<file path="config.mk">
export PLATFORM = asap7
export DESIGN_NAME = alu_seq
export DESIGN_NICKNAME = d
export VERILOG_FILES = /design/src/rtl/alu_seq.sv
export SDC_FILE = /design/constraint.sdc
export NUM_CORES = 1
export LEC_CHECK = 0
export BUFFER_PORTS_ARGS = -buffer_cell BUFx2_ASAP7_75t_R
export CORE_ASPECT_RATIO = 1.4
export CORE_UTILIZATION = 48
export CORNER = TC
export CTS_CLUSTER_DIAMETER = 40
export DETAILED_ROUTE_END_ITERATION = 6
export HOLD_SLACK_MARGIN = 15.0
export PLACE_DENSITY = 0.83
export SKIP_LAST_GASP = 1
export SYNTH_ARGS = -nofsm -noshare
export SYNTH_HDL_FRONTEND = slang
export SYNTH_SLANG_ARGS = --single-unit
</file>
<file path="constraint.sdc">
# times in ps, capacitances in fF
create_clock -name clk -period 230 [get_ports clk]
set_input_delay 0 -clock clk [delete_from_list [all_inputs] [get_ports clk]]
set_output_delay 0 -clock clk [all_outputs]
set_load 0.5 [all_outputs]
</file>
<file path="src/rtl/alu_seq.sv">
// alu_seq: one-command-at-a-time sequencer for an external combinational ALU.
// It registers operands/opcode, captures the ALU result one cycle later,
// flags divide-by-zero, and holds the result until the consumer accepts it.
module alu_seq #(
  parameter logic [7:0] ACC_INIT = 8'h00
) (
  input  logic       clk,
  input  logic       rst,
  input  logic       cmd_valid,
  output logic       cmd_ready,
  input  logic [3:0] cmd_op,
  input  logic [7:0] cmd_a,
  input  logic [7:0] cmd_b,
  input  logic       cmd_acc,
  output logic [7:0] alu_a,
  output logic [7:0] alu_b,
  output logic [3:0] alu_sel,
  input  logic [7:0] alu_out,
  input  logic       alu_carry,
  output logic       res_valid,
  input  logic       res_ready,
  output logic [7:0] res_data,
  output logic       res_carry,
  output logic       res_zero,
  output logic       res_err,
  output logic [7:0] res_count
);

  localparam logic [3:0] OP_DIV = 4'b0011;

  typedef enum logic [1:0] {
    IDLE,
    EXEC,
    DONE
  } state_t;

  state_t     state;
  logic [7:0] acc;
  logic       div_zero;

  // Divide-by-zero is judged on the registered operands seen by the ALU.
  always_comb begin
    div_zero = (alu_sel == OP_DIV) && (alu_b == '0);
  end

  // Sequencer FSM with registered handshake and result outputs.
  always_ff @(posedge clk or posedge rst) begin
    if (rst) begin
      state     <= IDLE;
      acc       <= ACC_INIT;
      alu_a     <= '0;
      alu_b     <= '0;
      alu_sel   <= '0;
      res_data  <= '0;
      res_carry <= 1'b0;
      res_zero  <= 1'b0;
      res_err   <= 1'b0;
      res_count <= '0;
      res_valid <= 1'b0;
      cmd_ready <= 1'b1;
    end else begin
      case (state)
        IDLE: begin
          if (cmd_valid && cmd_ready) begin
            alu_a     <= cmd_acc ? acc : cmd_a;
            alu_b     <= cmd_b;
            alu_sel   <= cmd_op;
            cmd_ready <= 1'b0;
            state     <= EXEC;
          end
        end
        EXEC: begin
          if (div_zero) begin
            // ALU output is meaningless here; accumulator keeps its value.
            res_data  <= 8'hFF;
            res_carry <= 1'b0;
            res_zero  <= 1'b0;
            res_err   <= 1'b1;
          end else begin
            res_data  <= alu_out;
            res_carry <= alu_carry;
            res_zero  <= (alu_out == '0);
            res_err   <= 1'b0;
            acc       <= alu_out;
          end
          res_valid <= 1'b1;
          state     <= DONE;
        end
        DONE: begin
          if (res_ready) begin
            res_valid <= 1'b0;
            cmd_ready <= 1'b1;
            res_count <= res_count + 8'd1;
            state     <= IDLE;
          end
        end
        default: begin
          res_valid <= 1'b0;
          cmd_ready <= 1'b1;
          state     <= IDLE;
        end
      endcase
    end
  end

endmodule

</file>
Word-level counts from Yosys, hierarchy flattened
Index checks and enable logic that the tools add are counted.
- word-level logic and storage cells: 45
- flip-flop bits (word level): 51
- bits of input ports: 34
- bitwise gates (word level): 3
- add/subtract/negate cells: 1
- equality and inequality tests: 5
- multiplexer cells: 13
- reduce and logical (&&, ||, !) cells: 11
- operators with widths (operator ; count):
    8-bit logical NOT ; 2
    8-bit 2-to-1 mux ; 2
    2-bit AND reduction ; 5
    8-bit by 1-bit adder with 8-bit output (second input constant) ; 1
    1-bit 2-to-1 mux ; 6
    1-bit one-hot mux with 3 select lines ; 2
    2-bit one-hot mux with 3 select lines ; 1
    4-bit by 2-bit == test with 1-bit output (second input constant) ; 1
    2-bit 2-to-1 mux ; 2
    2-bit inequality test (second input constant) ; 2
    1-bit inverter ; 3
    3-bit AND reduction ; 1
    2-bit by 1-bit == test with 1-bit output (second input constant) ; 1
    2-bit == test (second input constant) ; 1
    1-bit logical AND ; 2
    2-bit logical NOT ; 1

Depth between registers and ports, before layout
Gate-level depths: netlist of run 1.
- depth in word-level cells: 4
- mapped depth: 5
- mapped depth without buffers: 4

Worst setup path after synthesis of run 1
OpenSTA, ideal clock, no wires.
- kind: register to register
- from: register state[0]
- to: register res_count[7]
- library setup time: 24.1 ps
- cell stages (with the launch flop): 5
- slack: -9.3 ps
- period minus slack after synthesis: 239.3 ps
- arrival time: 215.2 ps
- required time: 205.9 ps
- cells stage by stage: DFFASRHQNx1 -> INVx3 -> OR5x1 -> OR5x1 -> XNOR2x1
- word-level cells in the longest chain between the ends: 2
- RTL lines (element ; RTL line ; source):
    start: declaration ; 37 ; state_t state;
    start signal: assignment ; 49 ; state <= IDLE;
    start signal: assignment ; 69 ; state <= EXEC;
    start signal: assignment ; 87 ; state <= DONE;
    2-bit == test ; 62 ; case (state)
    2-bit AND reduction (no line) ; - ;
    end signal: assignment ; 93 ; res_count <= res_count + 8'd1;
    end: declaration ; 26 ; output logic [7:0] res_count
No other way between the ends.
A chain may end at the register's enable or synchronous reset.

Final worst setup path of run 1
Ends and elaborated chain as after synthesis.

==> results of run 1 <==
-- cell families (layout without fill, tap and decap cells) --
logic type	Yosys count	in the layout	share of synthesized area [%]
flip-flops	51	51	56.2
XOR/XNOR	7	7	3.35
AO/OA/AOI/OAI	71	71	21.7
AND/OR/NAND/NOR	40	42	10.7
buffers and inverters	56	266	8.01
other	1	51	0.127
-- report_power, final --
part	switching (mW)	internal [mW]	leakage [nW]
Combinational	0.178	0.288	30.4
Sequential	0.0725	0.438	9.21
Clock	0.0888	0.0470	0.955
Total	0.340	0.772	40.6
-- tightest hold or removal path: stages --
cell,delay (ps)
BUFx2,13
BUFx2,16
BUFx2,15
BUFx2,16
BUFx2,19
OR4x1,16
OAI21x1,8
-- worst paths after layout --
kind                            start            to  slack [ps]  cells after the start
max in group asynchronous         rst     cmd_ready         111                      7
min                        alu_out[3]      res_zero          18                      7
max                          state[0]  res_count[7]          -1                      4
max reg2reg                  state[0]  res_count[7]          -1                      4
min reg2reg                  res_zero      res_zero          58                      1
min in group asynchronous         rst   res_data[7]          24                      7
-- per-stage QoR --
| step | cells | worst slack (ps) |
|---|---|---|
| 5_1_grt | 560 | -6.87 |
| 6_report | 560 | -1.47 |
| 2_1_floorplan | 276 | -8.56 |
| 4_1_cts | 537 | -2.31 |
| 3_3_place_gp | 426 | 1.96 |
| 3_5_place_dp | 426 | -1.05 |
-- repair_timing --
| item | 4_1_cts | 5_1_grt |
|---|---|---|
| hold buffers | 102 | 19 |
| endpoints found under the setup margin | 26 | 30 |
| setup buffers | 1 | 1 |
| cloned | 0 | 3 |
| pin swaps | 1 | 4 |
| hold endpoints to repair | 72 | 17 |
| gates resized for setup | 6 | 7 |
-- routing by layer --
metal / vias up / GRT usage (%)
M7: - / 0
M6: 0 / 0
M5: 0 / 3.64
M4: 52 / 3.02
M3: 178 / 20.4
M2: 1618 / 16.0
M1: 1196 / -
-- layout make-up --
class,instances,area share [%]
Timing Repair Buffer,211,28.6
Tap cell,72,3.79
Sequential cell,51,34.9
Multi-Input combinational cell,120,23.4
Tie cell,51,4.02
Clock inverter,2,0.421
Inverter,47,3.81
Clock buffer,6,1.03
-- sequential cells by signal (all words and copies together), names as in the netlist --
| name | cells |
|---|---|
| acc | 8 |
| alu_a | 8 |
| res_err | 1 |
| res_valid | 1 |
| state | 2 |
| res_carry | 1 |
| alu_b | 8 |
| res_zero | 1 |
| alu_sel | 4 |
| res_count | 8 |
| cmd_ready | 1 |
| res_data | 8 |
-- layout by cell type, fill, tap and decap left out --
| cell | Yosys | layout |
|---|---|---|
| BUFx3 | 1 | 10 |
| XNOR2x2 | 5 | 5 |
| INVx6 | 0 | 2 |
| NAND2x1 | 12 | 11 |
| AND2x2 | 4 | 4 |
| OR2x6 | 0 | 2 |
| AND5x2 | 0 | 1 |
| OA22x2 | 8 | 8 |
| XNOR2x1 | 2 | 2 |
| OAI21x1 | 10 | 10 |
| OR4x1 | 4 | 4 |
| OR2x2 | 10 | 10 |
| AND3x1 | 2 | 1 |
| OA21x2 | 30 | 30 |
| INVx3 | 1 | 1 |
| AND3x4 | 0 | 1 |
| BUFx2 | 8 | 201 |
| BUFx4f | 0 | 1 |
| TIEHIx1 | 1 | 51 |
| BUFx6f | 0 | 4 |
| BUFx10 | 0 | 1 |
| DFFASRHQNx1 | 51 | 51 |
| INVx1 | 46 | 44 |
| NAND2x2 | 0 | 1 |
| OR3x1 | 3 | 3 |
| AND4x1 | 2 | 2 |
| INVx2 | 0 | 2 |
| OAI22x1 | 1 | 1 |
| OR5x1 | 2 | 2 |
| AO21x1 | 22 | 22 |
==> results.json, run 1 <==
{
  "die_area_sq_um": 110,
  "irDropWorstVdd_uv": 5160,
  "synth_flop_cell": "DFFASRHQNx1",
  "crit_chain": "INVx3 > OR5x1 > OR5x1 > XNOR2x1",
  "cpLargestDelayFamily": "simple AND/OR/NAND/NOR gates",
  "port_buffers": 74,
  "totalWireLength_um": 839,
  "antenna_cells": 0,
  "drt_iter0_markers": 36,
  "slowest_stage": "DFFASRHQNx1",
  "register_area_sq_um": 19.3,
  "cp_data_required_time_ps": 277,
  "die_x_um": 9.16,
  "yosys_warnings": 1,
  "grt_pass1_vias": 2991,
  "cts.clk_slew.worst_paths_ps": 52,
  "synthTopCellsByArea": "DFFASRHQNx1, OA21x2, INVx1",
  "ys_seq_area_share_pct": 56.2,
  "hpwl_um": 528,
  "final_antenna_net_count": 0,
  "io_pins": 75,
  "vias": 3044,
  "multi_input_area_sq_um": 13.0,
  "gp_congestion": 0.524,
  "gr-usage-all-layers_pct": 8.88,
  "wl_per_cell_um": 1.50,
  "clock_path_buffers": 2,
  "drv_slew": 0,
  "crit_type": "reg -> reg",
  "tightestPinTransition_ps": 125,
  "cts_made_buffers": 5,
  "layout-drive-gt1-share_pct": 58.2,
  "power.total_mw": 1.11,
  "crit_path_end_kind": "register",
  "clock_latency_ps": 60,
  "crit_arrival_ps": 278,
  "ys_async_sr_fraction_pct": 100,
  "yosys.area.top_type": "DFFASRHQNx1",
  "fin_area_sq_um": 55.4,
  "drc_errors": 0,
  "nFillCells": 303,
  "status": "finished, violations left",
  "yosys.cell_count.top_type": "DFFASRHQNx1",
  "syn_inst": 226,
  "path_buf_inv": 1,
  "cp-start-kind": "register",
  "fmax_ghz": 4.32,
  "hold_class": "in -> reg",
  "netlist_top_cells_count": "DFFASRHQNx1, INVx1, OA21x2",
  "grt.overflow.total": 0,
  "die_h_um": 12.0,
  "synth_cell_types": 22,
  "wl_m3_um": 461,
  "m2Wirelength_um": 259,
  "leakagePower_nw": 40.6,
  "cp_common_cell": "OR5x1",
  "slew_headroom_pct": 61.0,
  "clock_sinks": 51,
  "tns_ps": -1.47,
  "pwr_density_cell_nw_per_um2": 20100,
  "worst_hold_slack_ps": 18.2,
  "grt_pass1_wl_um": 1300,
  "start_util_pct": 49.7,
  "grt_max_degree": 29,
  "post-route-util_pct": 80.0,
  "layout_min_cycle_time_ps": 231,
  "fin_nets": 521,
  "cts-root-buf": "BUFx2",
  "std_cell_rows": 36,
  "avgSynthCellArea_sq_um": 0.152,
  "fin_ws_ps": -1.47,
  "cts_tree": "built",
  "place_area_sq_um": 44.6,
  "drt-pass1-iter-count": 4,
  "rsz0062_at_grt": "yes",
  "ys_seq_elements": 51,
  "synthesis.area_sq_um": 34.4,
  "synth_top_area_share_pct": 56.2,
  "detailroute.wirelength.m4_um": 69,
  "post-route-period-util_pct": 101,
  "htree_levels": 2,
  "topRoutingLayerUsed": "M5",
  "cp_max_fo": 6,
  "maxCapViolCount": 0,
  "fin_skew_ps": 7.72,
  "core_area_sq_um": 69.3,
  "avgViaCountPerCell": 5.44,
  "hold_viol": 0,
  "setup_viol": 1,
  "max_stage_delay_ps": 75,
  "area_growth_pct": 61.0,
  "violations": "setup timing"
}
(Power assumes the default switching activity.)
==> run 2: changes to the inputs <==
--- a/config.mk
+++ b/config.mk
@@ -7,12 +7,12 @@
 export LEC_CHECK = 0
 export BUFFER_PORTS_ARGS = -buffer_cell BUFx2_ASAP7_75t_R
 export CORE_ASPECT_RATIO = 1.4
-export CORE_UTILIZATION = 48
+export CORE_UTILIZATION = 57
 export CORNER = TC
 export CTS_CLUSTER_DIAMETER = 40
 export DETAILED_ROUTE_END_ITERATION = 6
 export HOLD_SLACK_MARGIN = 15.0
-export PLACE_DENSITY = 0.83
+export PLACE_DENSITY = 0.91
 export SKIP_LAST_GASP = 1
 export SYNTH_ARGS = -nofsm -noshare
 export SYNTH_HDL_FRONTEND = slang
==> constraint.sdc (replaced) <==
# times in ps, capacitances in fF
create_clock -name clk -period 280 [get_ports clk]
set_input_delay 0 -clock clk [delete_from_list [all_inputs] [get_ports clk]]
set_output_delay 0 -clock clk [all_outputs]
set_load 0.5 [all_outputs]
==> results.json, run 2 (synthesis gave the netlist of run 1 again) <==
{
  "status": "finished clean",
  "r2r_setup_slack_ps": 7,
  "drt_iter0_markers": 35,
  "rsz0062_at_grt": "no",
  "port_buffers": 74,
  "hp-start": "cmd_acc",
  "mostFrequentLayoutCell": "BUFx2",
  "grt_max_degree": 51,
  "totalWireLength_um": 1170,
  "fin_nets": 532,
  "cts_made_buffers": 5,
  "crit_arrival_ps": 317,
  "wl_m3_um": 649,
  "p_clk_share_pct": 11.1,
  "crit_type": "reg -> reg",
  "wl_per_cell_um": 2.07,
  "m2Wirelength_um": 307,
  "rr_worst_depth": 7,
  "layout-drive-gt1-share_pct": 58.2,
  "post-route-util_pct": 94.7,
  "final_antenna_net_count": 0,
  "avgViaCountPerCell": 6.23,
  "fin_ws_ps": 7.39,
  "cts.clk_slew.worst_paths_ps": 45,
  "gp_congestion": 0.528,
  "die_x_um": 8.57,
  "swShare_pct": 31.8,
  "mostFrequentLayoutCells": "BUFx2, DFFASRHQNx1, TIEHIx1",
  "clock_latency_ps": 59,
  "critPathCapture": "res_zero",
  "critPathLaunch": "alu_b[6]",
  "detailroute.wirelength.m4_um": 138,
  "layout_min_cycle_time_ps": 273,
  "timing.rr.end": "res_zero",
  "seq_power_share_pct": 43.0,
  "grt_pass1_vias": 2990,
  "core_area_sq_um": 58.2,
  "hold_class": "in -> reg",
  "grt_pass1_wl_um": 1420,
  "drv_slew": 0,
  "vias": 3514,
  "hold_viol": 0,
  "cp_data_required_time_ps": 324,
  "post-route-period-util_pct": 97.4,
  "clock_path_buffers": 2,
  "clock_sinks": 51,
  "crit_path_end_kind": "register",
  "tightestPinTransition_ps": 148,
  "p_comb_share_pct": 45.9,
  "slew_headroom_pct": 53.7,
  "area_growth_pct": 60.1,
  "antenna_cells": 0,
  "dp_slack_ps": 30.6,
  "cp-start-kind": "register",
  "cts_resized": 0,
  "irDropWorstVdd_uv": 4550,
  "reg2reg_from": "alu_b[6]",
  "drc_errors": 0,
  "cts_tree": "built",
  "power_switching_uw": 319,
  "fmax_ghz": 3.67,
  "drt-pass1-iter-count": 3,
  "maxCapViolCount": 0,
  "cts-root-buf": "BUFx2",
  "htree_levels": 2,
  "io_pins": 75,
  "tns_ps": 0,
  "die_h_um": 11.2,
  "std_cell_rows": 33,
  "cp_max_fo": 10,
  "leakagePower_nw": 39.5,
  "gr-usage-all-layers_pct": 11.7,
  "grt.overflow.total": 0,
  "die_area_sq_um": 95.9,
  "setup_viol": 0,
  "fin_skew_ps": 6.54,
  "start_util_pct": 59.1,
  "p_int_uw": 685,
  "pwr_density_cell_nw_per_um2": 18200,
  "hpwl_um": 513
}
[run 2: changes by cell type in the layout (fill, tap and decap cells not counted), moves of 2 or more]
cell    change
BUFx3       -3
OR2x6       -2
BUFx6f      -3
BUFx2      +20
INVx6       -2
[run 2: cell type report]
class                           instances  area, sq um
Clock buffer                            7        0.744
Multi-Input combinational cell        118         12.3
Sequential cell                        51         19.3
Fill cell                             127         3.09
Inverter                               47         2.10
Tie cell                               51         2.23
Tap cell                               66         1.92
Timing Repair Buffer                  224         16.5
[run 2: what timing repair did]
item                                   4_1_cts  5_1_grt
setup buffers                                0        0
endpoints found under the hold margin       95       19
hold buffers                               105       37
[run 2: worst max-delay path, stage by stage (launching register included)]
cell,delay (ps)
DFFASRHQNx1,73
AND4x1,26
AND5x1,29
BUFx3,32
OR4x1,44
BUFx2,23
OAI21x1,8
BUFx2,21
[run 2: power by group through the flow]
stage               Combinational (mW)  Clock, mW  Sequential, mW
floorplan                        0.224          0           0.421
global placement                 0.337          0           0.427
detailed placement               0.344          0           0.428
CTS                              0.418      0.109           0.420
global route                     0.477      0.116           0.435
finish                           0.461      0.111           0.431
[run 2: per-stage QoR]
step | area (sq um) | total power [mW] | hold WS [ps] | instances
finish | 55.1 | 1.00 | 18.9 | 564
global route | 55.1 | 1.03 | 17.6 | 564
CTS | 52.4 | 0.947 | -9.57 | 527
detailed placement | 44.0 | 0.772 | -1.35 | 415
global placement | 44.0 | 0.763 | -1.50 | 415
floorplan | 36.6 | 0.645 | 8.53 | 276
[run 2: how the worst min path moves through the flow]
| stage | to | cells after the start | slack [ps] |
|---|---|---|---|
| 6_report | alu_a[3] | 5 | 19 |
| 5_1_grt | alu_a[3] | 5 | 18 |
| 2_1_floorplan | res_carry | 2 | 9 |
| 3_5_place_dp | cmd_ready | 2 | -1 |
| 4_1_cts | alu_a[0] | 4 | -10 |
| 3_3_place_gp | cmd_ready | 2 | -1 |
[run 2: per-layer routing]
layer,track usage (%),share of wire [%],up-vias
M4,3.15,12,81
M3,26.8,56,412
M1,-,-,1216
M5,4.53,6.0,0
M2,22.2,26,1805
M7,0,0,-
M6,0,0,0
